$ cat src/rtl/gin_feeder.sv
// gin_feeder: tags buffer read words with a raster-scanned (row, col) pair and queues them toward GIN.
// Ports:
//   clk, reset (async, active-low)
//   cfg_start, cfg_row_first/last, cfg_col_first/last : transfer setup, sampled in IDLE
//   busy, done, cfg_err                               : transfer status
//   in_data, in_valid, in_ready                       : global buffer read stream
//   gin_data, gin_row_tag, gin_col_tag, gin_enable, gin_ready : tagged stream toward GIN
module gin_feeder #(
   parameter int DATA_WIDTH    = 64,
   parameter int ROW_TAG_WIDTH = 4,
   parameter int COL_TAG_WIDTH = 4,
   parameter int FIFO_DEPTH    = 4
) (
   input  logic                     clk,
   input  logic                     reset,
   input  logic                     cfg_start,
   input  logic [ROW_TAG_WIDTH-1:0] cfg_row_first,
   input  logic [ROW_TAG_WIDTH-1:0] cfg_row_last,
   input  logic [COL_TAG_WIDTH-1:0] cfg_col_first,
   input  logic [COL_TAG_WIDTH-1:0] cfg_col_last,
   output logic                     busy,
   output logic                     done,
   output logic                     cfg_err,
   input  logic [DATA_WIDTH-1:0]    in_data,
   input  logic                     in_valid,
   output logic                     in_ready,
   output logic [DATA_WIDTH-1:0]    gin_data,
   output logic [ROW_TAG_WIDTH-1:0] gin_row_tag,
   output logic [COL_TAG_WIDTH-1:0] gin_col_tag,
   output logic                     gin_enable,
   input  logic                     gin_ready
);
   localparam int AW = $clog2(FIFO_DEPTH);
   localparam int EW = DATA_WIDTH + ROW_TAG_WIDTH + COL_TAG_WIDTH;
   typedef enum logic [1:0] {IDLE, RUN, DRAIN, FIN} state_t;
   state_t state, state_nx;
   logic [ROW_TAG_WIDTH-1:0] row_cnt, row_last_q;
   logic [COL_TAG_WIDTH-1:0] col_cnt, col_first_q, col_last_q;
   logic err_q, bad_rect, last_tag, push, pop, empty, full;
   logic [AW:0] wr_ptr, rd_ptr, occ;
   logic [EW-1:0] mem [FIFO_DEPTH];
   logic [EW-1:0] head, last_q;
   assign bad_rect = (cfg_row_first > cfg_row_last) || (cfg_col_first > cfg_col_last);
   assign last_tag = (row_cnt == row_last_q) && (col_cnt == col_last_q);
   // pointers carry one extra wrap bit, so occupancy == FIFO_DEPTH sets exactly the top bit
   assign occ      = wr_ptr - rd_ptr;
   assign empty    = (occ == '0);
   assign full     = occ[AW];
   // no push while full, even on a same-cycle pop: keeps in_ready independent of gin_ready
   assign in_ready = (state == RUN) && !full;
   assign push     = in_valid && in_ready;
   assign pop      = !empty && gin_ready;
   assign head     = mem[rd_ptr[AW-1:0]];
   // last_q holds the most recently delivered word so the payload freezes while empty
   assign {gin_data, gin_row_tag, gin_col_tag} = empty ? last_q : head;
   assign gin_enable = !empty;
   assign busy       = (state == RUN) || (state == DRAIN);
   assign done       = (state == FIN);
   assign cfg_err    = done && err_q;
   always_comb begin
      state_nx = state;
      case (state)
         IDLE:  if (cfg_start) state_nx = bad_rect ? FIN : RUN;
         RUN:   if (push && last_tag) state_nx = DRAIN;
         DRAIN: if (pop && occ == (AW+1)'(1)) state_nx = FIN;
         FIN:   state_nx = IDLE;
         default: state_nx = IDLE;
      endcase
   end
   always_ff @(posedge clk or negedge reset) begin
      if (!reset) begin
         state       <= IDLE;
         row_cnt     <= '0;
         col_cnt     <= '0;
         row_last_q  <= '0;
         col_first_q <= '0;
         col_last_q  <= '0;
         err_q       <= 1'b0;
      end else begin
         state <= state_nx;
         if (state == IDLE && cfg_start) begin
            row_cnt     <= cfg_row_first;
            col_cnt     <= cfg_col_first;
            row_last_q  <= cfg_row_last;
            col_first_q <= cfg_col_first;
            col_last_q  <= cfg_col_last;
            err_q       <= bad_rect;
         end else if (push && !last_tag) begin
            // counters stop on the final tag, so they never wrap even for a full-range rectangle
            if (col_cnt == col_last_q) begin
               col_cnt <= col_first_q;
               row_cnt <= row_cnt + 1'b1;
            end else begin
               col_cnt <= col_cnt + 1'b1;
            end
         end
      end
   end
   always_ff @(posedge clk or negedge reset) begin
      if (!reset) begin
         wr_ptr <= '0;
         rd_ptr <= '0;
         last_q <= '0;
      end else begin
         if (push) wr_ptr <= wr_ptr + 1'b1;
         if (pop) begin
            rd_ptr <= rd_ptr + 1'b1;
            last_q <= head;
         end
      end
   end
   always_ff @(posedge clk) begin
      if (push) mem[wr_ptr[AW-1:0]] <= {in_data, row_cnt, col_cnt};
   end
endmodule

$ cat config.mk
export PLATFORM = asap7
export DESIGN_NAME = gin_feeder
export DESIGN_NICKNAME = d
export VERILOG_FILES = /design/src/rtl/gin_feeder.sv
export SDC_FILE = /design/constraint.sdc
export NUM_CORES = 1
export LEC_CHECK = 0
export BUFFER_PORTS_ARGS = -buffer_cell BUFx2_ASAP7_75t_R
export CAP_MARGIN = 5
export CELL_PAD_IN_SITES_DETAIL_PLACEMENT = 0
export CELL_PAD_IN_SITES_GLOBAL_PLACEMENT = 2
export CORE_UTILIZATION = 38
export CORNER = TC
export DETAILED_ROUTE_END_ITERATION = 8
export PLACE_DENSITY_LB_ADDON = 0.3
export SYNTH_ARGS = -nofsm -noshare
export SYNTH_HDL_FRONTEND = slang
export SYNTH_SLANG_ARGS = --single-unit
$ cat constraint.sdc
# times in ps, capacitances in fF
create_clock -name clk -period 980 [get_ports clk]
set_input_delay 49 -clock clk [delete_from_list [all_inputs] [get_ports clk]]
set_output_delay 49 -clock clk [all_outputs]
set_load 2 [all_outputs]
---- After elaboration in Yosys (flattened, before gate mapping) ----
Memory sizes are Yosys's and may differ from the RTL's.
Index checks and enable logic that the tools add are counted.
word-level totals
  register bits ........................... 101
  output and inout bits ................... 77
  input bits .............................. 85
  bits in writable memories ............... 288
  word-level logic and storage cells ...... 61
  memories kept ........................... 1
memory list
  name  depth  bits a word  rd ports  clocked after memory_dff  write ports  RTL line  text
  mem   4      72           1         0                         1            41        logic [EW-1:0] mem [FIFO_DEPTH];
operators by class
  equal/unequal tests ..................... 9
  multiplexer cells ....................... 14
  reductions and logical operators ........ 20
  add/sub/neg operators ................... 5
  order comparisons ....................... 2
operators by type and width
  kind                   number
  $mux W72               1
  $mux W4                6
  $logic_and A1 B1 Y1    9
  $add A4 B1 Y4 const B  2
  $eq A4 B4 Y1           2
  $gt A4 B4 Y1           2
  $mux W2                4
  $pmux W2 S4            1
  $add A3 B1 Y3 const B  2
  $eq A2 B2 Y1 const B   2
  $ne A2 B1 Y1 const B   2
  $reduce_bool A2 Y1     2
  $eq A3 B1 Y1 const B   1
  $logic_not A1 Y1       3
  $logic_not A3 Y1       1
  $reduce_and A3 Y1      1
  $sub A3 B3 Y3          1
  $eq A2 B1 Y1 const B   1
  $logic_not A2 Y1       1
  $logic_or A1 B1 Y1     2
  $mux W1                2
  $ne A2 B2 Y1 const B   1
  $reduce_and A2 Y1      1

---- Depth between registers and ports, before layout ----
Gate-level depths: netlist (run 1).
  word-level depth ........................ 7
  mapped depth ............................ 11
  depth with buffers taken out ............ 8

---- Worst setup path before layout (run 1) ----
Ideal clock, no wire load.
  path kind ............................... register -> output
  from .................................... register rd_ptr[1]
  to ...................................... output port gin_data[10]
  stages on the path, launching flop included .. 12
  path slack .............................. 555.6 ps
  arrival time ............................ 375.4 ps
  path buffers ............................ 6
  data required time ...................... 931.0 ps
  path through ............................ DFFASRHQNx1 -> BUFx2 -> BUFx2 -> INVx1 -> FAx1 -> XNOR2x1 -> BUFx6f -> AND2x2 -> BUFx3 -> BUFx3 -> BUFx3 -> OA21x2
between the ends
  word-level cells in the longest chain between the ends .. 3
  elaborated cells on any way between the ends .. 4
  those cells by class .................... 1 x add/sub; 1 x mux; 1 x reduce/logical; 1 x memory
ends and longest elaborated chain
  element                 RTL line  text
  from (decl)             40        logic [AW:0] wr_ptr, rd_ptr, occ;
  from (signal assigned)  107       rd_ptr <= rd_ptr + 1'b1;
  $sub A3 B3 Y3           46        assign occ = wr_ptr - rd_ptr;
  $logic_not A3 Y1        47        assign empty = (occ == '0);
  $mux W72 (*)            55        assign {gin_data, gin_row_tag, gin_col_tag} = empty ? last_q : head;
  to (decl)               27        output logic [DATA_WIDTH-1:0] gin_data,
Every way passes the cells marked *; elsewhere a longest branch is shown, timed or not.

---- Worst setup path after layout (run 1) ----
  from .................................... register rd_ptr[1]
  to ...................................... output port gin_data[38]
The elaborated chain is that of the path after synthesis.

==> results of run 1 <==
## cell families (layout without fill, tap and decap cells)
group	Yosys count	after routing
other	1	101
buffers and inverters	328	552
adders and majority gates	1	1
DFF	389	389
xor gates and xnor gates	24	24
and+or+nand+nor	638	638
AOI/OAI and AO/OA	698	698
## state kept, by name, indices dropped and copies added, names as in the netlist
name	flops
col_cnt	4
col_first_q	4
err_q	1
state	2
row_last_q	4
col_last_q	4
rd_ptr	3
wr_ptr	3
row_cnt	4
last_q	72
mem	288
## cell type report
class                           instances  area (µm²)  share of cell area
Clock inverter                          6       0.831             0.00271
Tie cell                              101        4.42              0.0144
Inverter                              172        7.54              0.0246
Multi-Input combinational cell       1361         128               0.419
Timing Repair Buffer                  339        26.0              0.0847
Tap cell                              246        7.17              0.0234
Sequential cell                       389         122               0.399
Clock buffer                           35        9.64              0.0315
## power groups by stage
stage | sequential [mW] | clock [mW] | combinational, mW
2_1_floorplan | 1.03 | 0 | 1.29
3_3_place_gp | 1.07 | 0 | 1.51
3_5_place_dp | 1.07 | 0 | 1.52
4_1_cts | 1.05 | 0.391 | 1.54
5_1_grt | 1.06 | 0.404 | 1.62
6_report | 1.05 | 0.385 | 1.53
## synthesized netlist by cell type (3+ instances only)
cell type,number
DFFHQNx1,288
AND2x2,152
XOR2x2,8
AO21x2,9
NAND2x1,237
AO22x1,5
OA211x2,78
AND4x1,6
NOR2x1,216
OR3x1,7
AOI21x1,18
OA21x2,165
BUFx6f,11
BUFx4f,12
DFFASRHQNx1,101
INVx1,172
BUFx3,48
XNOR2x2,14
BUFx2,85
AND3x1,5
AO21x1,410
OR4x1,3
## worst max-delay path, stage by stage, from the launching register on
cell	delay, ps
DFFASRHQNx1	136
INVx1	39
FAx1	53
XNOR2x1	46
AND2x2	76
BUFx6f	48
NAND2x1	38
OA21x2	28
BUFx2	22
## metal layers
layer  track usage  up-vias
M2           0.204    10282
M5          0.0160        2
M6               0        0
M4          0.0161      128
M1               -     7284
M3           0.166      708
M7               0        -
## metrics by stage
stage	setup WS (ps)	total power, mW	instances	instance area [µm²]	hold slack (ps)
6_report	277	2.97	2649	306	4.01
5_1_grt	247	3.08	2649	306	0.732
4_1_cts	294	2.98	2648	306	1.19
3_5_place_dp	399	2.59	2449	284	53.8
3_3_place_gp	406	2.58	2449	284	53.3
2_1_floorplan	556	2.33	2179	276	27.8
## worst paths after layout
kind                                  start      endpoint
max in group asynchronous             reset     last_q[2]
max                               rd_ptr[1]  gin_data[38]
min                                   reset    last_q[41]
min reg2reg                       mem[2][5]     mem[2][5]
min in group clk           cfg_col_first[1]    col_cnt[1]
max reg2reg                       rd_ptr[1]    mem[3][26]
==> reports/qor.txt, run 1 <==
CP Data Arrival Time = 654 ps
most used flip-flop cell after synthesis = DFFHQNx1
period utilisation layout = 0.718
DP HPWL = 3.38 mm
full die area = 826 µm²
worst-skew pair later-pin latency = 94 ps
routed wl M4 = 387 µm
XOR/XNOR share of the synthesized area = 0.0143
row count = 98
top post-synthesis cells by area = DFFHQNx1, DFFASRHQNx1, AO21x1, NAND2x1, NOR2x1
Compound-Gate Fraction of Synth Area = 0.249
Yosys top cell by area = DFFHQNx1
Setup crit start kind = flip-flop
HP Class = input port to asynchronous set/reset pin
flop-to-flop setup slack = 398 ps
core area = 706 µm²
first-pass detailed-route iteration total = 4
Routed Antenna Nets = 0
status = completed
post-synthesis simple-gate area fraction = 0.209
Comb pwr share = 0.516
clock-pin slew on the worst setup and hold paths = 18 ps
CTS max path bufs = 3
setup_tns = 0 ps
Fill cells = 3639
adder-cell share of the synthesized area = 0.000751
Max-Cap Viols = 0
most common cell after layout, fill and taps aside = AO21x1
routability cong. = 0.532
Vias = 18404
FMAX = 1.42 GHz
# hold bufs at CTS = 158
pwr dens = 9690 mW/mm²
total setup buffers inserted after CTS = 0
Req. time, crit path = 931 ps
critical path peak fanout = 53
CTS tree = done
max-slew violation count = 0
All-Layer GR Usage = 0.0825
Psw = 1.07 mW
main combinational cell family by area after synthesis = compound AO/OA/AOI/OAI gates
R2R depth = 7
worst-margin pin slew = 281 ps
area delta synth->final = 12.7%
commonest cells after routing, fill and taps aside = AO21x1, BUFx2, DFFHQNx1, NAND2x1, NOR2x1
I/O Pins = 162
Port Buffers = 161
syn_area_per_cell = 0.131 µm²
M2 WL = 2.52 mm
wire per inst = 2.20 µm
Post-CTS Resized = 0
vias in the first global route = 17127
switching share of power = 0.360
unrepaired setup endpoints after global routing = no
Post-route DRC = 0
Yosys reg bits = 389
Die H = 28.7 µm
n_diodes = 0
final core occ = 0.434
layout net count = 2473
Peak VDD IR = 4.09 mV
clock skew = 8.83 ps
largest net degree at the start of global routing = 145
Netlist cell types = 44
Max-slew headroom = 0.121
drt total wl = 5.82 mm
Seq/Total Area, Yosys = 0.450
ys async rst share = 0.260
Int Power = 1.90 mW
synth warn = 1
Starting DRT DRC Count = 356
Final min period = 703 ps
Worst setup EP type = primary output
WS Path Type = flip-flop to primary output
total CTS buffers = 23
sequential share of power = 0.354
# clock sinks = 389
cell area after synthesis = 272 µm²
Clock power frac = 0.130
Starting Density = 0.385
vias per cell = 6.95
final hold vios = 0
Root Buffer = BUFx8
share of cells above drive strength 1 = 0.341
first-pass GRT wire length = 8.95 mm
M3 Wirelength = 2.75 mm
Cells after Synth = 2079
LEAKAGE = 247 nW
H-tree Lvls = 1
GRT overflow = 0
Final setup viols = 0
top cell type's share of synthesized area = 0.309
Die X = 28.7 µm
No activity file was read; power rests on OpenSTA's default activity.
==> run 2: changes to the inputs <==
- ABC_AREA: not set -> 1
- CORE_UTILIZATION: 38 -> 37
- clock period: 980 -> 600 ps (I/O delays scaled with it)
==> reports/qor.txt, run 2 <==
Synth top cells by count = NAND2x1, AO21x1, DFFHQNx1
clock-pin slew on the worst setup and hold paths = 17 ps (about the same)
Root Buffer = BUFx8
layout net count = 2584 (+4.5%)
full die area = 836 µm² (+1.2%)
Psw = 1.93 mW (+81%)
CP Data Arrival Time = 519 ps (-135 ps)
pwr dens = 15700 mW/mm² (+62%)
Cells after Synth = 2022 (-2.7%)
DP HPWL = 3.41 mm (+0.83%)
vias per cell = 6.74 (-3.0%)
Port Buffers = 161 (unchanged)
commonest cells after routing, fill and taps aside = BUFx2, NAND2x1, AO21x1, DFFHQNx1, OA21x2
routed wl M4 = 354 µm (-8.5%)
final core occ = 0.440 (+0.00646)
Req. time, crit path = 570 ps (-361 ps)
Worst path top cell family by delay = buffers and inverters
flop-to-flop setup slack = 109 ps (-289 ps)
fin area = 316 µm² (+3.1%)
Seq/Total Area, Yosys = 0.456 (+0.00620)
Die X = 28.9 µm (+0.61%)
Starting DRT DRC Count = 327 (-8.1%)
worst-skew pair later-pin latency = 96 ps (+3 ps)
Yosys reg bits = 389 (unchanged)
I/O Pins = 162 (unchanged)
share of cells above drive strength 1 = 0.341 (about the same)
Int Power = 3.04 mW (+60%)
Placed Area = 283 µm² (-0.23%)
Hold WS = 4.24 ps (+0.231 ps)
area delta synth->final = 17.9%
routability cong. = 0.533 (+0.32%)
top cell type's share of synthesized area = 0.313 (+0.00426)
setup_tns = 0 ps (unchanged)
# hold bufs at CTS = 307 (+94%)
Starting Density = 0.374 (-0.0113)
Fill cells = 3751 (+3.1%)
All-Layer GR Usage = 0.0829 (+0.000425)
Routed Antenna Nets = 0 (unchanged)
syn_area_per_cell = 0.133 µm² (+1.4%)
final hold vios = 0 (unchanged)
top-count cell post-synth = NAND2x1
RR Startpoint = wr_ptr[0]
max reg flops = 288 (unchanged)
vias in the first global route = 17608 (+2.8%)
total CTS buffers = 23 (unchanged)
first-pass detailed-route iteration total = 4 (unchanged)
max-slew violation count = 0 (unchanged)
most common cell after layout, fill and taps aside = BUFx2
n_diodes = 0 (unchanged)
WS Path Type = flip-flop to primary output
hold path startpoint = cfg_col_last[3]
Netlist cell types = 29 (-34%)
top post-synthesis cells by area = DFFHQNx1, DFFASRHQNx1, NAND2x1, AO21x1, OA21x2
first-pass GRT wire length = 9.11 mm (+1.9%)
Worst setup EP type = primary output
CTS tree = done
clock skew = 10.2 ps (+1.36 ps)
largest net degree at the start of global routing = 107 (-26%)
period utilisation layout = 0.915
total setup buffers inserted after CTS = 0 (unchanged)
Vias = 18613 (+1.1%)
drt total wl = 5.82 mm (about the same)
unrepaired setup endpoints after global routing = no
Setup crit start kind = flip-flop
crit path cell chain = INVx1 -> NOR2x1 -> FAx1 -> INVx1 -> NAND2x1 -> AO21x2 -> BUFx6f -> NOR2x1 -> AO21x1 -> BUFx2
status = completed
Max-Cap Viols = 0 (unchanged)
FMAX = 1.82 GHz
Worst path max stage delay = 83 ps (-53 ps)
Final setup viols = 0 (unchanged)
worst-margin pin slew = 249 ps (-32.2 ps)
sequential share of power = 0.326 (-0.028)
core area = 717 µm² (+1.6%)
Worst path slowest cell = DFFASRHQNx1
Die H = 28.9 µm (+0.61%)
Comb pwr share = 0.547 (+0.031)
LEAKAGE = 248 nW (+0.24%)
# clock sinks = 389 (unchanged)
wire per inst = 2.11 µm (-4.1%)
GRT overflow = 0 (unchanged)
ys async rst share = 0.260 (unchanged)
Final min period = 549 ps
critical path peak fanout = 52 (-1.9%)
most used flip-flop cell after synthesis = DFFHQNx1
synth warn = 1 (unchanged)
Yosys top cell by area = DFFHQNx1
switching share of power = 0.388 (+0.0280)
Worst Path Buf+Inv = 4 (+1)
Clock power frac = 0.126 (-0.004)
Post-CTS Resized = 0 (unchanged)
CTS max path bufs = 3 (unchanged)
HP Class = input port to flip-flop
M2 WL = 2.58 mm (+2.4%)
M3 Wirelength = 2.77 mm (+0.58%)
Post-route DRC = 0 (unchanged)
H-tree Lvls = 1 (unchanged)
Peak VDD IR = 6.19 mV (+52%)
Max-slew headroom = 0.221 (+0.100)
row count = 99 (+1.0%)
Setup crit start = wr_ptr[0]
cell area after synthesis = 268 µm² (-1.4%)
==> run 2: layout make-up <==
type                       count  area (µm²)  share of cell area
multi-input combinational   1309         126               0.400
sequential                   389         122               0.387
timing repair buffer         495        37.4               0.118
clock buffer                  35        9.65              0.0306
inverter                     179        7.90              0.0250
tap                          248        7.23              0.0229
tie                          101        4.42              0.0140
clock inverter                 7       0.671             0.00212
==> run 2: cells by family after synthesis <==
| family | synth area share |
|---|---|
| other cells | 0.000163 |
| flops | 0.456 |
| simple gates | 0.193 |
| fa+ha+maj | 0.000762 |
| compound gates | 0.265 |
| xor+xnor | 0.0120 |
| buf+inv | 0.0722 |
==> run 2: per-layer routing <==
metal / vias up / part of all wire / GRT usage
M7: - / 0 / 0
M6: 0 / 0 / 0
M5: 0 / 0.020 / 0.0130
M4: 118 / 0.061 / 0.0143
M3: 677 / 0.48 / 0.168
M2: 10421 / 0.44 / 0.208
M1: 7397 / - / -
==> run 2: worst paths after layout <==
| kind | endpoint | cells after the start |
|---|---|---|
| max in group asynchronous | last_q[66] | 5 |
| hold / removal | state[1] | 7 |
| setup / recovery | gin_data[52] | 10 |
| hold reg to reg | mem[1][38] | 2 |
| setup reg to reg | mem[2][37] | 10 |
| min in group asynchronous | row_cnt[0] | 5 |
==> run 2: power groups by stage <==
stage,sequential (mW),combinational [mW],clock (mW)
CTS,1.62,2.75,0.637
finish,1.62,2.72,0.626
global placement,1.64,2.62,0
floorplan,1.62,2.19,0
detailed placement,1.65,2.63,0
global route,1.64,2.88,0.658
==> run 2: worst reg2reg max path: stages, from the launching register on <==
cell and delay, ps:
DFFASRHQNx1 83, INVx1 32, NOR2x1 20, FAx1 33, INVx1 23, XOR2x2 45, NOR3x2 29, NAND2x2 22
BUFx6f 56, OA21x2 111, BUFx2 19
==> run 2: stage by stage <==
stage | setup WS (ps) | cells | total power [mW]
after floorplan | 192 | 2122 | 3.81
after global placement | 147 | 2414 | 4.26
after detailed placement | 144 | 2414 | 4.28
after CTS | 41.4 | 2763 | 5.01
after global routing | 17.5 | 2763 | 5.18
final | 51.0 | 2763 | 4.97
==> run 3: changes to the inputs <==
- CTS_BUF_LIST: not set -> BUFx2_ASAP7_75t_R BUFx4_ASAP7_75t_R BUFx8_ASAP7_75t_R
==> reports/qor.txt, run 3 (synthesis gave the netlist of run 2 again) <==
status = completed
period utilisation layout = 0.904 (-0.0109)
vias per cell = 6.75 (+0.16%)
max reg flops = 288 (unchanged)
LEAKAGE = 245 nW (-0.98%)
Starting Density = 0.374 (unchanged)
n_diodes = 0 (unchanged)
area delta synth->final = 17.5%
CTS tree = done
I/O Pins = 162 (unchanged)
unrepaired setup endpoints after global routing = no
critical path peak fanout = 52 (unchanged)
Peak VDD IR = 5.45 mV (-12%)
worst-margin pin slew = 256 ps (+7.18 ps)
Max-Cap Viols = 0 (unchanged)
max-slew violation count = 0 (unchanged)
Post-CTS Resized = 0 (unchanged)
HP Class = input port to flip-flop
CP Data Arrival Time = 512 ps (-7 ps)
Post-route DRC = 0 (unchanged)
drt total wl = 5.78 mm (-0.72%)
Hold WS = 5.18 ps (+0.941 ps)
full die area = 836 µm² (unchanged)
Starting DRT DRC Count = 264 (-19%)
layout net count = 2548 (-1.4%)
hold depth = 4 (-3)
FMAX = 1.84 GHz (+1.2%)
commonest cells after routing, fill and taps aside = BUFx2, NAND2x1, AO21x1, DFFHQNx1, OA21x2
DP HPWL = 3.41 mm (unchanged)
Worst path max stage delay = 82 ps (about the same)
R2R depth = 10 (unchanged)
vias in the first global route = 17375 (-1.3%)
first-pass detailed-route iteration total = 4 (unchanged)
All-Layer GR Usage = 0.0828 (-0.000133)
Worst path slowest cell = DFFASRHQNx1
worst-skew pair later-pin latency = 88 ps (-9 ps)
pwr dens = 15900 mW/mm² (+0.96%)
CTS max path bufs = 3 (unchanged)
Worst setup EP type = primary output
row count = 99 (unchanged)
Root Buffer = BUFx8
clock skew = 6.08 ps (-4.12 ps)
Port Buffers = 161 (unchanged)
final hold vios = 0 (unchanged)
Req. time, crit path = 570 ps (about the same)
Max-slew headroom = 0.199 (-0.0224)
total CTS buffers = 50 (+120%)
Setup crit start kind = flip-flop
Final setup viols = 0 (unchanged)
H-tree Lvls = 2 (+1)
Die X = 28.9 µm (unchanged)
first-pass GRT wire length = 9.03 mm (-0.97%)
Vias = 18569 (-0.24%)
Routed Antenna Nets = 0 (unchanged)
setup_tns = 0 ps (unchanged)
total setup buffers inserted after CTS = 0 (unchanged)
wire per inst = 2.10 µm (-0.32%)
Worst path depth = 10 (unchanged)
most common cell after layout, fill and taps aside = BUFx2
# clock sinks = 389 (unchanged)
Worst Path Buf+Inv = 4 (unchanged)
Worst path top cell family by delay = buffers and inverters
GRT overflow = 0 (unchanged)
largest net degree at the start of global routing = 107 (unchanged)
WS Path Type = flip-flop to primary output
clock-pin slew on the worst setup and hold paths = 15 ps (-2 ps)
core area = 717 µm² (unchanged)
crit path cell chain = INVx1 -> NOR2x1 -> FAx1 -> INVx1 -> NAND2x1 -> AO21x2 -> BUFx6f -> NOR2x1 -> AO21x1 -> BUFx2
routability cong. = 0.533 (unchanged)
Final min period = 542 ps (-6.52 ps)
Die H = 28.9 µm (unchanged)
share of cells above drive strength 1 = 0.338 (-0.00290)
## run 3: cell count changes in the layout (fill, tap and decap cells not counted), moves of 3 or more
cell     change
BUFx8       +63
BUFx2       -50
BUFx16f     -20
INVx2        +6
BUFx10       -3
BUFx24       -3
## run 3: per-stage QoR
stage	std cells	power (mW)	instance area [µm²]	setup slack, ps	util
3_3_place_gp	2414	4.26	283	147	0.395
2_1_floorplan	2122	3.81	272	192	-
5_1_grt	2752	5.22	315	26.2	0.439
3_5_place_dp	2414	4.28	283	144	0.395
6_report	2752	5.00	315	57.5	0.439
4_1_cts	2733	5.04	313	49.5	0.437
## run 3: what timing repair did
action / CTS / global route
endpoints found under the hold margin: 331 / 47
hold buffers: 225 / 19
endpoints found under the setup margin: 0 / 0
## run 3: worst paths after layout
path / from / end / slack [ps]
worst min-delay path: in_data[13] / mem[0][21] / 5
max in group asynchronous: reset / wr_ptr[1] / 429
worst max-delay path: wr_ptr[0] / gin_data[1] / 58
worst max register to register: wr_ptr[0] / mem[2][37] / 118
worst min register to register: mem[1][16] / mem[1][16] / 65
min in group asynchronous: reset / last_q[43] / 17
## run 3: area by class of cell
class                           count  area, µm²
Clock buffer                       84       13.2
Clock inverter                     10      0.685
Fill cell                        3761        403
Inverter                          179       7.90
Multi-Input combinational cell   1309        126
Sequential cell                   389        122
Tap cell                          248       7.23
Tie cell                          101       4.42
Timing Repair Buffer              432       32.8
## run 3: power by group
part           switching [mW]  internal (mW)
Combinational            1.38           1.29
Sequential              0.247           1.38
Clock                   0.286          0.416
## run 3: worst min-delay path: cells and delay by family
kind	cells	cell delay (ps)
AO/OA/AOI/OAI	1	24
buffers and inverters	3	53
## run 3: layer usage
metal  wire length (µm)  up-vias  global-route usage  part of all wire
M7                    0        -                   0                 0
M6                    0        0                   0                 0
M5                  162        0              0.0187             0.028
M4                  389      168              0.0199             0.067
M3                 2690      727               0.162              0.47
M2                 2540    10324               0.204              0.44
M1                    -     7350                   -                 -
